`src/rtl/sseg_pkg.sv`:
```
// Shared definitions for the seven-segment calculator: mode encodings and the
// active-low hex-to-segment table used by the scan logic.
package sseg_pkg;

  typedef enum logic [1:0] {
    MODE_SUM  = 2'd0,
    MODE_DIFF = 2'd1,
    MODE_PROD = 2'd2,
    MODE_RAW  = 2'd3
  } mode_e;

  localparam logic [6:0] SEG_OFF = 7'h7F;

  // Active-low {g,f,e,d,c,b,a}; entry 15 first so HEX_SEG[n] decodes nibble n.
  localparam logic [15:0][6:0] HEX_SEG = {
    7'h0E, 7'h06, 7'h21, 7'h46, 7'h03, 7'h08, 7'h10, 7'h00,
    7'h78, 7'h02, 7'h12, 7'h19, 7'h30, 7'h24, 7'h79, 7'h40
  };

  function automatic logic [6:0] hex_to_seg(input logic [3:0] nib);
    return HEX_SEG[nib];
  endfunction

endpackage

```
`src/rtl/pb_debounce.sv`:
```
// Pushbutton conditioner: 2-FF synchroniser, stability counter, and a one-cycle
// press pulse on each accepted released-to-pressed (1->0) transition.
module pb_debounce #(
  parameter int unsigned DEBOUNCE_CYC = 250000
) (
  input  logic clk,
  input  logic rst_n,
  input  logic pb_raw,
  output logic level,
  output logic press
);

  localparam int unsigned CW = $clog2(DEBOUNCE_CYC);
  localparam logic [CW-1:0] CNT_LAST = CW'(DEBOUNCE_CYC - 1);

  logic [1:0]    sync_q;
  logic          level_q, level_d;
  logic          press_q, press_d;
  logic [CW-1:0] cnt_q, cnt_d;

  always_ff @(posedge clk or negedge rst_n) begin
    if (!rst_n) begin
      sync_q  <= 2'b11;
      level_q <= 1'b1;
      press_q <= 1'b0;
      cnt_q   <= '0;
    end else begin
      sync_q  <= {sync_q[0], pb_raw};
      level_q <= level_d;
      press_q <= press_d;
      cnt_q   <= cnt_d;
    end
  end

  // The counter only runs while the synchronised sample disagrees with the
  // accepted level; one agreeing sample restarts it.
  always_comb begin
    level_d = level_q;
    press_d = 1'b0;
    cnt_d   = '0;
    if (sync_q[1] != level_q) begin
      if (cnt_q == CNT_LAST) begin
        level_d = sync_q[1];
        press_d = ~sync_q[1];
      end else begin
        cnt_d = cnt_q + CW'(1);
      end
    end
  end

  assign level = level_q;
  assign press = press_q;

endmodule

```
`src/rtl/sseg_calc_scan.sv`:
```
// IO-board calculator: DIP operands, button-stepped op, hex result scanned on a
// multiplexed seven-segment display. Option: SSEG_LEADING_ZERO_BLANK_EN.
module sseg_calc_scan
  import sseg_pkg::*;
#(
  parameter int unsigned NUM_DIGITS   = 4,
  parameter int unsigned SCAN_DIV     = 50000,
  parameter int unsigned DEBOUNCE_CYC = 250000
) (
  input  logic                  M_CLOCK,
  input  logic                  M_RESET_N,
  input  logic [3:0]            IO_PB,
  input  logic [7:0]            IO_DSW,
  output logic [NUM_DIGITS-1:0] IO_SSEGD,
  output logic [7:0]            IO_SSEG,
  output logic                  IO_SSEG_COL,
  output logic [7:0]            IO_LED
);

  localparam int unsigned DW   = 4 * NUM_DIGITS;
  localparam int unsigned DIGW = (NUM_DIGITS > 1) ? $clog2(NUM_DIGITS) : 1;
  localparam int unsigned PW   = $clog2(SCAN_DIV);
  localparam logic [DIGW-1:0] LAST_DIGIT = DIGW'(NUM_DIGITS - 1);
  localparam logic [PW-1:0]   PRESC_LAST = PW'(SCAN_DIV - 1);

  // Reset asserts asynchronously but releases on a clock edge.
  logic [1:0] rst_sync_q;
  logic       rst_n;

  always_ff @(posedge M_CLOCK or negedge M_RESET_N) begin
    if (!M_RESET_N) rst_sync_q <= 2'b00;
    else            rst_sync_q <= {rst_sync_q[0], 1'b1};
  end

  assign rst_n = rst_sync_q[1];

  logic mode_level, mode_press;
  logic hold_level, hold_press;

  pb_debounce #(
    .DEBOUNCE_CYC (DEBOUNCE_CYC)
  ) u_pb_mode (
    .clk    (M_CLOCK),
    .rst_n  (rst_n),
    .pb_raw (IO_PB[0]),
    .level  (mode_level),
    .press  (mode_press)
  );

  pb_debounce #(
    .DEBOUNCE_CYC (DEBOUNCE_CYC)
  ) u_pb_hold (
    .clk    (M_CLOCK),
    .rst_n  (rst_n),
    .pb_raw (IO_PB[1]),
    .level  (hold_level),
    .press  (hold_press)
  );

  logic unused_pins;
  assign unused_pins = ^{IO_PB[3:2], mode_level, hold_level};

  mode_e mode_q, mode_d;
  logic  hold_q;

  always_ff @(posedge M_CLOCK or negedge rst_n) begin
    if (!rst_n) mode_q <= MODE_SUM;
    else        mode_q <= mode_d;
  end

  always_comb begin
    mode_d = mode_q;
    if (mode_press) begin
      unique case (mode_q)
        MODE_SUM:  mode_d = MODE_DIFF;
        MODE_DIFF: mode_d = MODE_PROD;
        MODE_PROD: mode_d = MODE_RAW;
        MODE_RAW:  mode_d = MODE_SUM;
        default:   mode_d = MODE_SUM;
      endcase
    end
  end

  logic        ovf_q;
  logic [1:0]  mode_bits;

  always_comb begin
    mode_bits = mode_q;
    IO_LED    = {4'b0000, ovf_q, hold_q, mode_bits};
  end

  always_ff @(posedge M_CLOCK or negedge rst_n) begin
    if (!rst_n) hold_q <= 1'b0;
    else        hold_q <= hold_q ^ hold_press;
  end

  logic [3:0]    op_a, op_b;
  logic [7:0]    res;
  logic          res_neg;
  logic [39:0]   res_ext;
  logic [DW-1:0] disp_d, disp_q;
  logic          ovf_d, neg_q;

  assign op_a = IO_DSW[7:4];
  assign op_b = IO_DSW[3:0];

  always_comb begin
    res     = 8'h00;
    res_neg = 1'b0;
    unique case (mode_q)
      MODE_SUM:  res = {3'b000, {1'b0, op_a} + {1'b0, op_b}};
      MODE_DIFF: begin
        res_neg = (op_a < op_b);
        res     = res_neg ? {4'h0, op_b - op_a} : {4'h0, op_a - op_b};
      end
      MODE_PROD: res = {4'h0, op_a} * {4'h0, op_b};
      MODE_RAW:  res = IO_DSW;
      default:   res = 8'h00;
    endcase
  end

  // Anything above the displayable width is dropped and flagged.
  assign res_ext = {32'h0, res};
  assign disp_d  = res_ext[DW-1:0];
  assign ovf_d   = |(res_ext >> DW);

  always_ff @(posedge M_CLOCK or negedge rst_n) begin
    if (!rst_n) begin
      disp_q <= '0;
      neg_q  <= 1'b0;
      ovf_q  <= 1'b0;
    end else if (!hold_q) begin
      disp_q <= disp_d;
      neg_q  <= res_neg;
      ovf_q  <= ovf_d;
    end
  end

  logic [PW-1:0]   presc_q, presc_d;
  logic [DIGW-1:0] digit_q, digit_d;

  always_ff @(posedge M_CLOCK or negedge rst_n) begin
    if (!rst_n) begin
      presc_q <= '0;
      digit_q <= '0;
    end else begin
      presc_q <= presc_d;
      digit_q <= digit_d;
    end
  end

  always_comb begin
    presc_d = presc_q + PW'(1);
    digit_d = digit_q;
    if (presc_q == PRESC_LAST) begin
      presc_d = '0;
      digit_d = (digit_q == LAST_DIGIT) ? '0 : digit_q + DIGW'(1);
    end
  end

  logic [NUM_DIGITS-1:0] blank_mask;

`ifdef SSEG_LEADING_ZERO_BLANK_EN
  // A digit blanks when it and every digit above it is zero; digit 0 never blanks.
  always_comb begin : p_blank
    logic upper_zero;
    upper_zero = 1'b1;
    blank_mask = '0;
    for (int i = NUM_DIGITS - 1; i >= 0; i--) begin
      upper_zero    = upper_zero & (disp_q[4*i +: 4] == 4'h0);
      blank_mask[i] = upper_zero & (i != 0);
    end
  end
`else
  assign blank_mask = '0;
`endif

  logic [3:0]            cur_nib;
  logic [NUM_DIGITS-1:0] ssegd_d, ssegd_q;
  logic [7:0]            sseg_d, sseg_q;

  assign cur_nib = disp_q[{digit_q, 2'b00} +: 4];

  // Last prescaler count of each digit is a blank slot so the old pattern
  // never ghosts onto the next digit.
  always_comb begin
    ssegd_d = '1;
    sseg_d  = 8'hFF;
    if (presc_q != PRESC_LAST) begin
      ssegd_d     = ~(NUM_DIGITS'(1) << digit_q);
      sseg_d[6:0] = blank_mask[digit_q] ? SEG_OFF : hex_to_seg(cur_nib);
      sseg_d[7]   = ~(neg_q && (digit_q == LAST_DIGIT));
    end
  end

  always_ff @(posedge M_CLOCK or negedge rst_n) begin
    if (!rst_n) begin
      ssegd_q <= '1;
      sseg_q  <= 8'hFF;
    end else begin
      ssegd_q <= ssegd_d;
      sseg_q  <= sseg_d;
    end
  end

  assign IO_SSEGD    = ssegd_q;
  assign IO_SSEG     = sseg_q;
  assign IO_SSEG_COL = 1'b1;

endmodule

```
`config.mk`:
```
export PLATFORM = asap7
export DESIGN_NAME = sseg_calc_scan
export DESIGN_NICKNAME = d
export VERILOG_FILES = /design/src/rtl/sseg_pkg.sv /design/src/rtl/pb_debounce.sv /design/src/rtl/sseg_calc_scan.sv
export SDC_FILE = /design/constraint.sdc
export NUM_CORES = 1
export LEC_CHECK = 0
export BUFFER_PORTS_ARGS = -buffer_cell BUFx2_ASAP7_75t_R
export CAP_MARGIN = 20
export CORE_ASPECT_RATIO = 0.8
export CORE_MARGIN = 1
export CORE_UTILIZATION = 45
export CORNER = TC
export CTS_CLUSTER_SIZE = 8
export DETAILED_ROUTE_END_ITERATION = 8
export GPL_TIMING_DRIVEN = 0
export PLACE_DENSITY = 0.69
export SYNTH_ARGS = -nofsm -noshare
export SYNTH_HDL_FRONTEND = slang
export SYNTH_HIERARCHICAL = 1
export SYNTH_MINIMUM_KEEP_SIZE = 0
export SYNTH_SLANG_ARGS = --single-unit
export TNS_END_PERCENT = 1
```
`constraint.sdc`:
```
# times in ps, capacitances in fF
create_clock -name M_CLOCK -period 488 [get_ports M_CLOCK]
set_input_delay 24.4 -clock M_CLOCK [delete_from_list [all_inputs] [get_ports M_CLOCK]]
set_output_delay 24.4 -clock M_CLOCK [all_outputs]
set_load 1 [all_outputs]
```
**After elaboration in Yosys (flattened, before gate mapping)**

Memories as Yosys holds them, arrays and structs flattened.
Cells that the tools add are included.

- Bits in registers: 88
- Bits in latches: 0
- Bits in writable memories: 0
- ROM bits: 112
- Input port bits: 14
- Output and inout bits: 21
- Memories kept: 1

- $add $sub $neg: 7
- Multipliers: 1
- Divide/modulo/power cells: 0
- $lt $le $gt $ge: 3
- Equal/unequal tests: 10
- Shift-type cells: 2
- Multiplexer cells: 20
- Bitwise logic cells: 5
- Reductions and logical operators: 4

Memories:

| memory | words | bits a word | read ports | clocked after memory_dff | write ports | line | RTL |
|---|---|---|---|---|---|---|---|
| (name not given) | 16 | 7 | 1 | 0 | 0 | sseg_pkg.sv:21 | `return HEX_SEG[nib];` |

Operators with widths:

| kind | number |
|---|---|
| 18-bit 2-to-1 mux | 4 |
| 18-bit by 1-bit adder with 18-bit output, second input constant | 2 |
| 18-bit equality test, second input constant | 2 |
| 8-bit case mux with 4 select lines | 1 |
| 16-bit by 1-bit adder with 16-bit output, second input constant | 1 |
| 16-bit equality test, second input constant | 1 |
| 16-bit 2-to-1 mux | 1 |
| 16-bit inequality test, second input constant | 1 |
| 16-bit by 5-bit indexed part select with 4-bit output | 1 |
| 7-bit 2-to-1 mux | 2 |
| 4-bit by 4-bit multiplier with 8-bit output | 1 |
| 4-bit 2-to-1 mux | 2 |
| 8-bit 2-to-1 mux | 1 |
| 2-bit case mux with 4 select lines | 1 |
| 4-bit subtractor | 2 |
| 2-bit equality test, second input constant | 3 |
| 1-bit 2-to-1 mux | 6 |
| 4-bit by 4-bit adder with 5-bit output | 1 |
| 4-bit by 5-bit less-than comparator with 1-bit output, second input constant | 1 |
| 4-bit less-than comparator | 1 |
| 4-bit inverter | 1 |
| 2-bit AND reduction | 2 |
| 1-bit by 2-bit << shifter with 4-bit output, first input constant | 1 |
| 2-bit by 3-bit less-than comparator with 1-bit output, second input constant | 1 |
| other kinds (9) | 12 |

**Longest topological paths before layout**

Gate-level depths: netlist (run 1).

- Word-level depth: 5
- Mapped depth: 14

**By module**

The synthesis (run 1) kept the hierarchy.

Modules (own cells, without submodules):

| module | instances | cells each | area each (µm²) | seq. area each (µm²) |
|---|---|---|---|---|
| sseg_calc_scan | 1 | 356 | 47.268 | 16.680 |
| pb_debounce | 2 | 113 | 17.190 | 8.340 |

**Least setup slack after synthesis (run 1)**

OpenSTA, ideal clock, no wires.

- Path type: input to register
- Start point: input IO_DSW[4]
- End point: register disp_q[3]
- Arrival time: 468.3 ps
- Required time: 469.2 ps
- Setup slack: 1.0 ps
- Stages on the path: 13
- Buffers on the path: 1
- Cells stage by stage: BUFx2 AND2x2 XNOR2x2 XNOR2x2 FAx1 INVx1 FAx1 AND2x2 AO21x1 OA211x2 OA211x2 AOI21x1 OA21x2

- Cells in the longest elaborated chain, start to end: 3

RTL lines:

| item | line | RTL |
|---|---|---|
| from (decl) | sseg_calc_scan.sv:13 | `input logic [7:0] IO_DSW,` |
| branches (longest 2 deep; another with 4-bit by 4-bit multiplier with 8-bit output) | n/a |  |
| 8-bit case mux with 4 select lines (*) | sseg_calc_scan.sv:110 | `unique case (mode_q)` |
| to (signal assigned) | sseg_calc_scan.sv:133 | `disp_q <= disp_d;` |
| to (decl) | sseg_calc_scan.sv:101 | `logic [DW-1:0] disp_d, disp_q;` |

Mark *: on every way between the ends.
A chain may end at the register's enable or synchronous reset.

**Worst setup path in the final report (run 1)**

- Start point: input IO_DSW[1]
- End point: register disp_q[3]

The elaborated chain is that of the path after synthesis.

==> metrics.yaml, run 1 <==
layout:
  drive_above_1_share_pct: 30.0
  syn2layout_area_growth_pct: 14.8
  antenna_cells: 0
  final_nets: 745
  finalInstanceArea_um2: 93.7
  fill_cells: 913
cts:
  clock_latency_ps: 68
  cts_repair_resize_count: 0
  clock_path_buffers: 2
  cts_buffers: 9
  path_clk_slew_ps: 26
  cts-root-buf: "BUFx4"
  cts_tree: "built"
  cts_sinks: 88
  h-tree-depth: 3
worst_setup_path:
  crit_start: "IO_DSW[1]"
  slowest_stage: "FAx1"
  crit_required_ps: 538
  critPathKind: "in -> reg"
  critPathMaxFanout: 10
  slowest_delay_ps: 84
  critical_path_arrival_ps: 509
  endpoint_kind: "flop"
  crit_chain: "BUFx2, BUFx2, AND2x2, XNOR2x2, XNOR2x2, FAx1, INVx1, FAx1, AND2x2, AO21x1, OA211x2, OA211x2, AOI21x1, OA21x2"
  timing.rr.start: "presc_q[0]"
  cp-start-kind: "primary input"
synthesis:
  yosys.area.top_type: "DFFASRHQNx1"
  ys_ff_latch: 88
  yosysMostFrequentCell: "DFFASRHQNx1"
  avgSynthCellArea_um2: 0.140
  yosys_warnings: 34
  ys_seq_area_share_pct: 40.9
  async_reset_ff_share_pct: 100
  synth_area_um2: 81.6
  synth_top_area_share_pct: 40.9
  synthTopCellsByArea: "DFFASRHQNx1 (41%), INVx1 (4.4%), XNOR2x2 (3.9%)"
  synth_cell_types: 39
  synth_cells: 582
  netlist_top_cells_count: "DFFASRHQNx1 (88), INVx1 (82), AND3x1 (36)"
  ys.flop_type: "DFFASRHQNx1"
floorplanning:
  core-area_um2: 178
  die_x_um: 17.1
  pin_count: 35
  rows: 44
  dieArea_um2: 240
  start_util_pct: 45.8
  die_h_um: 14.0
grt:
  grt_pass1_vias: 5316
  grt_max_degree: 45
  overflow: 0
  grt_pass1_wl_um: 2400
  grt_use_total_pct: 7.57
timing:
  setup-violations-final: 0
  setup_tns_ps: 0
  holdWs_ps: 7.01
  setup_ws_ps: 29.1
  finalClockSkew_ps: 6.05
  maxSlewHeadroom_pct: 66.1
  hold_viol: 0
  tightest_slew_ps: 108
  rsz0062_at_grt: "no"
  fin_crit_sh_pct: 94.0
  fmax_mhz: 2180
  slew_violations: 0
  fin_crit_ps: 459
drt:
  drtIter0Drc: 114
  wl_per_cell_um: 1.75
  vias: 5727
  detail-route-antenna-nets: 0
  dr.pass1.iters: 4
  post_drt_via_cell_ratio: 7.00
  top_layer_used: "M5"
  wl_m2_um: 567
  drc: 0
  m3_length_um: 728
  drt-total-wl_um: 1430
  wl_m4_um: 112
power_and_ir_drop:
  total_power_mw: 0.386
  power_frac_comb_pct: 25.8
  leakagePower_nw: 67.9
  swShare_pct: 34.9
  p_int_mw: 0.251
  p_clk_share_pct: 35.6
  p_sw_mw: 0.135
  ir_drop_uv: 1260
  power_density_nw_per_um2: 4120
  seqPwrFrac_pct: 38.6
placed_design:
  post-place-ws_ps: -79.3
  gp_congestion: 0.554
  place_area_um2: 90.9
  numPortBuffers: 26
  dp_hpwl_um: 1070
run:
  drv_cap: 0
hold_path:
  worstHoldPathType: "in -> reg"
  hold_start: "IO_PB[0]"
status:
  status: "complete, no violations"
-- state kept, by name, summed over array words and instances (netlist names) --
name              cells
u_pb_hold/press       1
IO_SSEGD              4
IO_SSEG               8
u_pb_hold/cnt_q      18
mode_bits             2
u_pb_mode/cnt_q      18
presc_q              16
u_pb_mode/sync_q      2
neg_q                 1
hold_q                1
u_pb_hold/level       1
u_pb_hold/sync_q      2
digit_q               2
disp_q                8
u_pb_mode/level       1
rst_sync_q            2
u_pb_mode/press       1
-- cell families (layout without fill, tap and decap cells) --
| group | Yosys count | after routing | synth area share (%) |
|---|---|---|---|
| adder cells (fa/ha/maj) | 11 | 11 | 2.30 |
| XOR/XNOR | 37 | 37 | 7.30 |
| AO/OA/AOI/OAI | 107 | 107 | 15.9 |
| AND/OR/NAND/NOR | 222 | 222 | 25.7 |
| buffers and inverters | 113 | 170 | 7.70 |
| flip-flops | 88 | 88 | 40.9 |
| other | 4 | 95 | 0.214 |
-- power by group through the flow --
stage	registers [mW]	clock network, mW	logic [mW]
after floorplan	0.153	0	0.0797
after CTS	0.149	0.140	0.0989
after global routing	0.149	0.147	0.105
after detailed placement	0.153	0	0.0966
after global placement	0.153	0	0.0933
final	0.149	0.137	0.0996
-- worst max-delay path, delay by kind of cell --
kind	cells	cell delay [ps]
xor gates and xnor gates	2	65
and+or+nand+nor	2	60
buffers and inverters	3	93
AOI/OAI and AO/OA	5	128
adders and majority gates	2	135
-- metal layers --
layer	global-route usage (%)	up-vias
M4	2.29	31
M7	0	-
M3	15.3	264
M6	0	0
M5	1.69	0
M2	17.6	3260
M1	-	2172
-- layout make-up --
type | instances | area (um^2) | share of cell area, %
plain buffers | 31 | 2.70 | 2.88
clock buffers | 12 | 1.47 | 1.57
clock inverters | 4 | 0.423 | 0.451
inverters | 82 | 3.62 | 3.86
multi-input cells | 377 | 41.8 | 44.6
flip-flops and latches | 88 | 33.4 | 35.6
well taps | 88 | 2.57 | 2.74
tie cells | 95 | 4.16 | 4.43
repair buffers | 41 | 3.62 | 3.86
-- worst paths after layout --
check / end / cells after the start / slack (ps)
setup / recovery: disp_q[3] / 14 / 29
hold / removal: u_pb_mode/sync_q[0] / 4 / 7
setup reg to reg: presc_q[13] / 6 / 125
hold reg to reg: u_pb_hold/sync_q[1] / 1 / 42
max in group asynchronous: IO_SSEGD[3] / 3 / 305
min in group asynchronous: rst_sync_q[0] / 6 / 20
-- through the flow --
step                std cells  utilization [%]
global placement          787             50.5
floorplan                 673                -
global route              818             52.6
finish                    818             52.6
detailed placement        789             51.0
CTS                       816             52.5
-- cells in the final DEF (no fill, tap or decap), types with 6 or more instances in the layout --
cell         instances
BUFx4                9
XOR2x2              15
AO21x1              28
OA21x2              16
BUFx2               63
AND2x2              32
OR3x1               34
OR5x1                8
FAx1                 6
AND5x1               8
OR4x1               15
NAND2x1             28
AND4x2               8
AO221x1              9
AOI21x1              8
NOR3x1               6
BUFx6f               6
OAI21x1             17
XNOR2x2             20
DFFASRHQNx1         88
INVx1               81
OR2x2               13
AND4x1              15
NOR2x1              18
AND3x1              36
OA211x2             11
TIEHIx1             90
-- timing repair --
| item | in CTS | in global routing |
|---|---|---|
| endpoints found under the setup margin | 1 | 0 |
| setup buffers | 1 | 0 |
| hold buffers | 10 | 2 |
| hold endpoints to repair | 4 | 3 |
Power figures use the tool's default switching activity.
==> run 2: changes to the inputs <==
CORE_UTILIZATION = 35   (was 45)
PLACE_DENSITY = 0.58   (was 0.69)
SETUP_SLACK_MARGIN = 20.0   (was not set)
==> run 2 against run 1 <==
Against the previous run: final cell count increased by 1.2%; global-route usage decreased by 1.3 points; wire length increased by 1.8%; flip-flop and latch count unchanged; clock skew decreased by 0.45 ps; die area increased by 25%; via count decreased by 1.3%; fmax increased by 4.8%; critical path type unchanged; critical endpoint unchanged; largest cell class unchanged; highest routed layer unchanged.
==> metrics.yaml, run 2 (synthesis results as in run 1) <==
worst_setup_path:
  reg2reg_slack_ps: 125  # about the same
  crit_required_ps: 536  # was 538 ps
  critical_path_arrival_ps: 486  # was 509 ps
  critPathKind: "in -> reg"  # unchanged
  critPathMaxFanout: 10  # unchanged
  cp-start-kind: "primary input"  # unchanged
  endpoint_kind: "flop"  # unchanged
placed_design:
  numPortBuffers: 26  # unchanged
  dp_hpwl_um: 1100  # was 1070 um
  dp_cells: 801  # was 789
  gp_congestion: 0.535  # was 0.554
drt:
  detail-route-antenna-nets: 0  # unchanged
  drc: 0  # unchanged
  drtIter0Drc: 146  # was 114
  drt-total-wl_um: 1460  # was 1430 um
  dr.pass1.iters: 3  # was 4
  vias: 5655  # was 5,727
  wl_per_cell_um: 1.76  # was 1.75 um
  post_drt_via_cell_ratio: 6.83  # was 7.00
floorplanning:
  die_h_um: 15.7  # was 14.0 um
  start_util_pct: 35.6  # was 45.8%
  pin_count: 35  # unchanged
  rows: 50  # was 44
  core-area_um2: 230  # was 178 um^2
  dieArea_um2: 299  # was 240 um^2
  die_x_um: 19.1  # was 17.1 um
grt:
  grt_busiest_layer: "M2"  # unchanged
  grt_use_m3_pct: 12.1  # was 15.3%
  m4_usage_pct: 1.76  # was 2.29%
  grt_use_total_pct: 6.23  # was 7.57%
  grt_use_m2_pct: 15.2  # was 17.6%
  grt_pass1_wl_um: 2480  # was 2400 um
  grt_pass1_vias: 5362  # was 5,316
  overflow: 0  # unchanged
  grt_max_degree: 43  # was 45
power_and_ir_drop:
  leakagePower_nw: 68.3  # was 67.9 nW
  power_density_nw_per_um2: 4050  # was 4120 nW/um^2
  total_power_mw: 0.381  # was 0.386 mW
  ir_drop_uv: 1670  # was 1260 uV
timing:
  finalClockSkew_ps: 5.59  # was 6.05 ps
  hold_viol: 0  # unchanged
  setup-violations-final: 0  # unchanged
  fmax_mhz: 2280  # was 2180 MHz
  rsz0062_at_grt: "no"  # unchanged
  fin_crit_ps: 438  # was 459 ps
  slew_violations: 0  # unchanged
  tightest_slew_ps: 111  # was 108 ps
  maxSlewHeadroom_pct: 65.2  # was 66.1%
  fin_crit_sh_pct: 89.7  # was 94.0%
layout:
  drive_above_1_share_pct: 29.8  # was 30.0%
  biggestRegsByFlops: "u_pb_hold/cnt_q: 18 flops, u_pb_mode/cnt_q: 18 flops, presc_q: 16 flops"  # unchanged
  final_nets: 743  # was 745
  syn2layout_area_growth_pct: 15.4  # was 14.8%
  final_cell_mix: "TIEHIx1 (90), DFFASRHQNx1 (88), INVx1 (81)"  # unchanged
  fill_cells: 1111  # was 913
  finalNonFillerCells: 828  # was 818
  antenna_cells: 0  # unchanged
  final_common_cell: "TIEHIx1"  # unchanged
status:
  status: "complete, no violations"  # unchanged
cts:
  cts_buffers: 9  # unchanged
  cts_repair_resize_count: 0  # unchanged
  cts_sinks: 88  # unchanged
  path_clk_slew_ps: 29  # was 26 ps
  cts-root-buf: "BUFx4"  # unchanged
  clock_latency_ps: 67  # was 68 ps
  clock_path_buffers: 2  # unchanged
  cts_tree: "built"  # unchanged
  h-tree-depth: 3  # unchanged
run:
  drv_cap: 0  # unchanged
hold_path:
  worstHoldPathType: "in -> async"  # was in -> reg
[run 2: cell types whose count changed in the layout (fill, tap and decap cells not counted)]
cell    before  now
BUFx8        2    0
INVx5        1    2
BUFx2       63   57
AND2x2      32   30
INVx4        1    2
BUFx6f       6   10
INVx3        1    2
AND2x4       0    2
INVx6        2    0
BUFx10       1    2
[run 2: worst paths after layout]
path / cells past startpoint / startpoint / endpoint
max: 14 / IO_DSW[1] / disp_q[3]
min: 5 / M_RESET_N / rst_sync_q[0]
max reg2reg: 6 / presc_q[0] / presc_q[13]
min reg2reg: 1 / u_pb_mode/sync_q[0] / u_pb_mode/sync_q[1]
max in group asynchronous: 3 / rst_sync_q[1] / IO_SSEGD[3]
min in group M_CLOCK: 4 / IO_PB[1] / u_pb_hold/sync_q[0]
[run 2: where the power goes]
part | internal [mW] | leakage (nW) | switching (mW)
clock network | 0.0558 | 2.23 | 0.0766
logic | 0.0474 | 52.6 | 0.0528
registers | 0.144 | 13.6 | 0.00492
[run 2: cell type report]
type / instances / area, um^2 / area share, %
plain buffers: 31 / 2.99 / 3.17
clock buffers: 11 / 1.33 / 1.41
clock inverters: 5 / 0.452 / 0.480
inverters: 82 / 3.62 / 3.84
multi-input cells: 377 / 41.9 / 44.5
flip-flops and latches: 88 / 33.4 / 35.4
well taps: 100 / 2.92 / 3.09
tie cells: 95 / 4.16 / 4.41
repair buffers: 39 / 3.47 / 3.68
[run 2: repair_timing]
action / CTS / global route
setup endpoints to repair: 1 / 0
hold buffers: 10 / 0
hold endpoints to repair: 4 / 0
setup buffers: 1 / 0
[run 2: stage by stage]
stage                     utilization, %  setup WS [ps]  setup TNS [ps]  hold slack (ps)  instance area (um^2)
after floorplan                        -           20.7               0             3.24                  86.0
after global placement              39.6          -58.9            -288             16.6                  90.8
after detailed placement            39.9          -62.0           -62.0             16.7                  91.6
after CTS                           41.0           51.5               0            0.751                  94.2
after global routing                41.0           35.5               0            0.554                  94.2
final                               41.0           50.2               0             3.20                  94.2
[run 2: layer usage]
layer  up-vias  part of all wire [%]  wire length [um]
M7           -                     0                 0
M6           0                     0                 0
M5           0                   1.8                27
M4          30                   6.1                89
M3         205                    49               710
M2        3252                    43               632
M1        2168                     -                 -
[run 2: critical path: stages]
cell and delay, ps:
BUFx2 29, BUFx6f 30, AND2x4 21, XNOR2x2 34, XNOR2x2 32, FAx1 52, INVx1 21, FAx1 79
AND2x2 31, AO21x1 24, OA211x2 31, OA211x2 39, AOI21x1 13, OA21x2 23
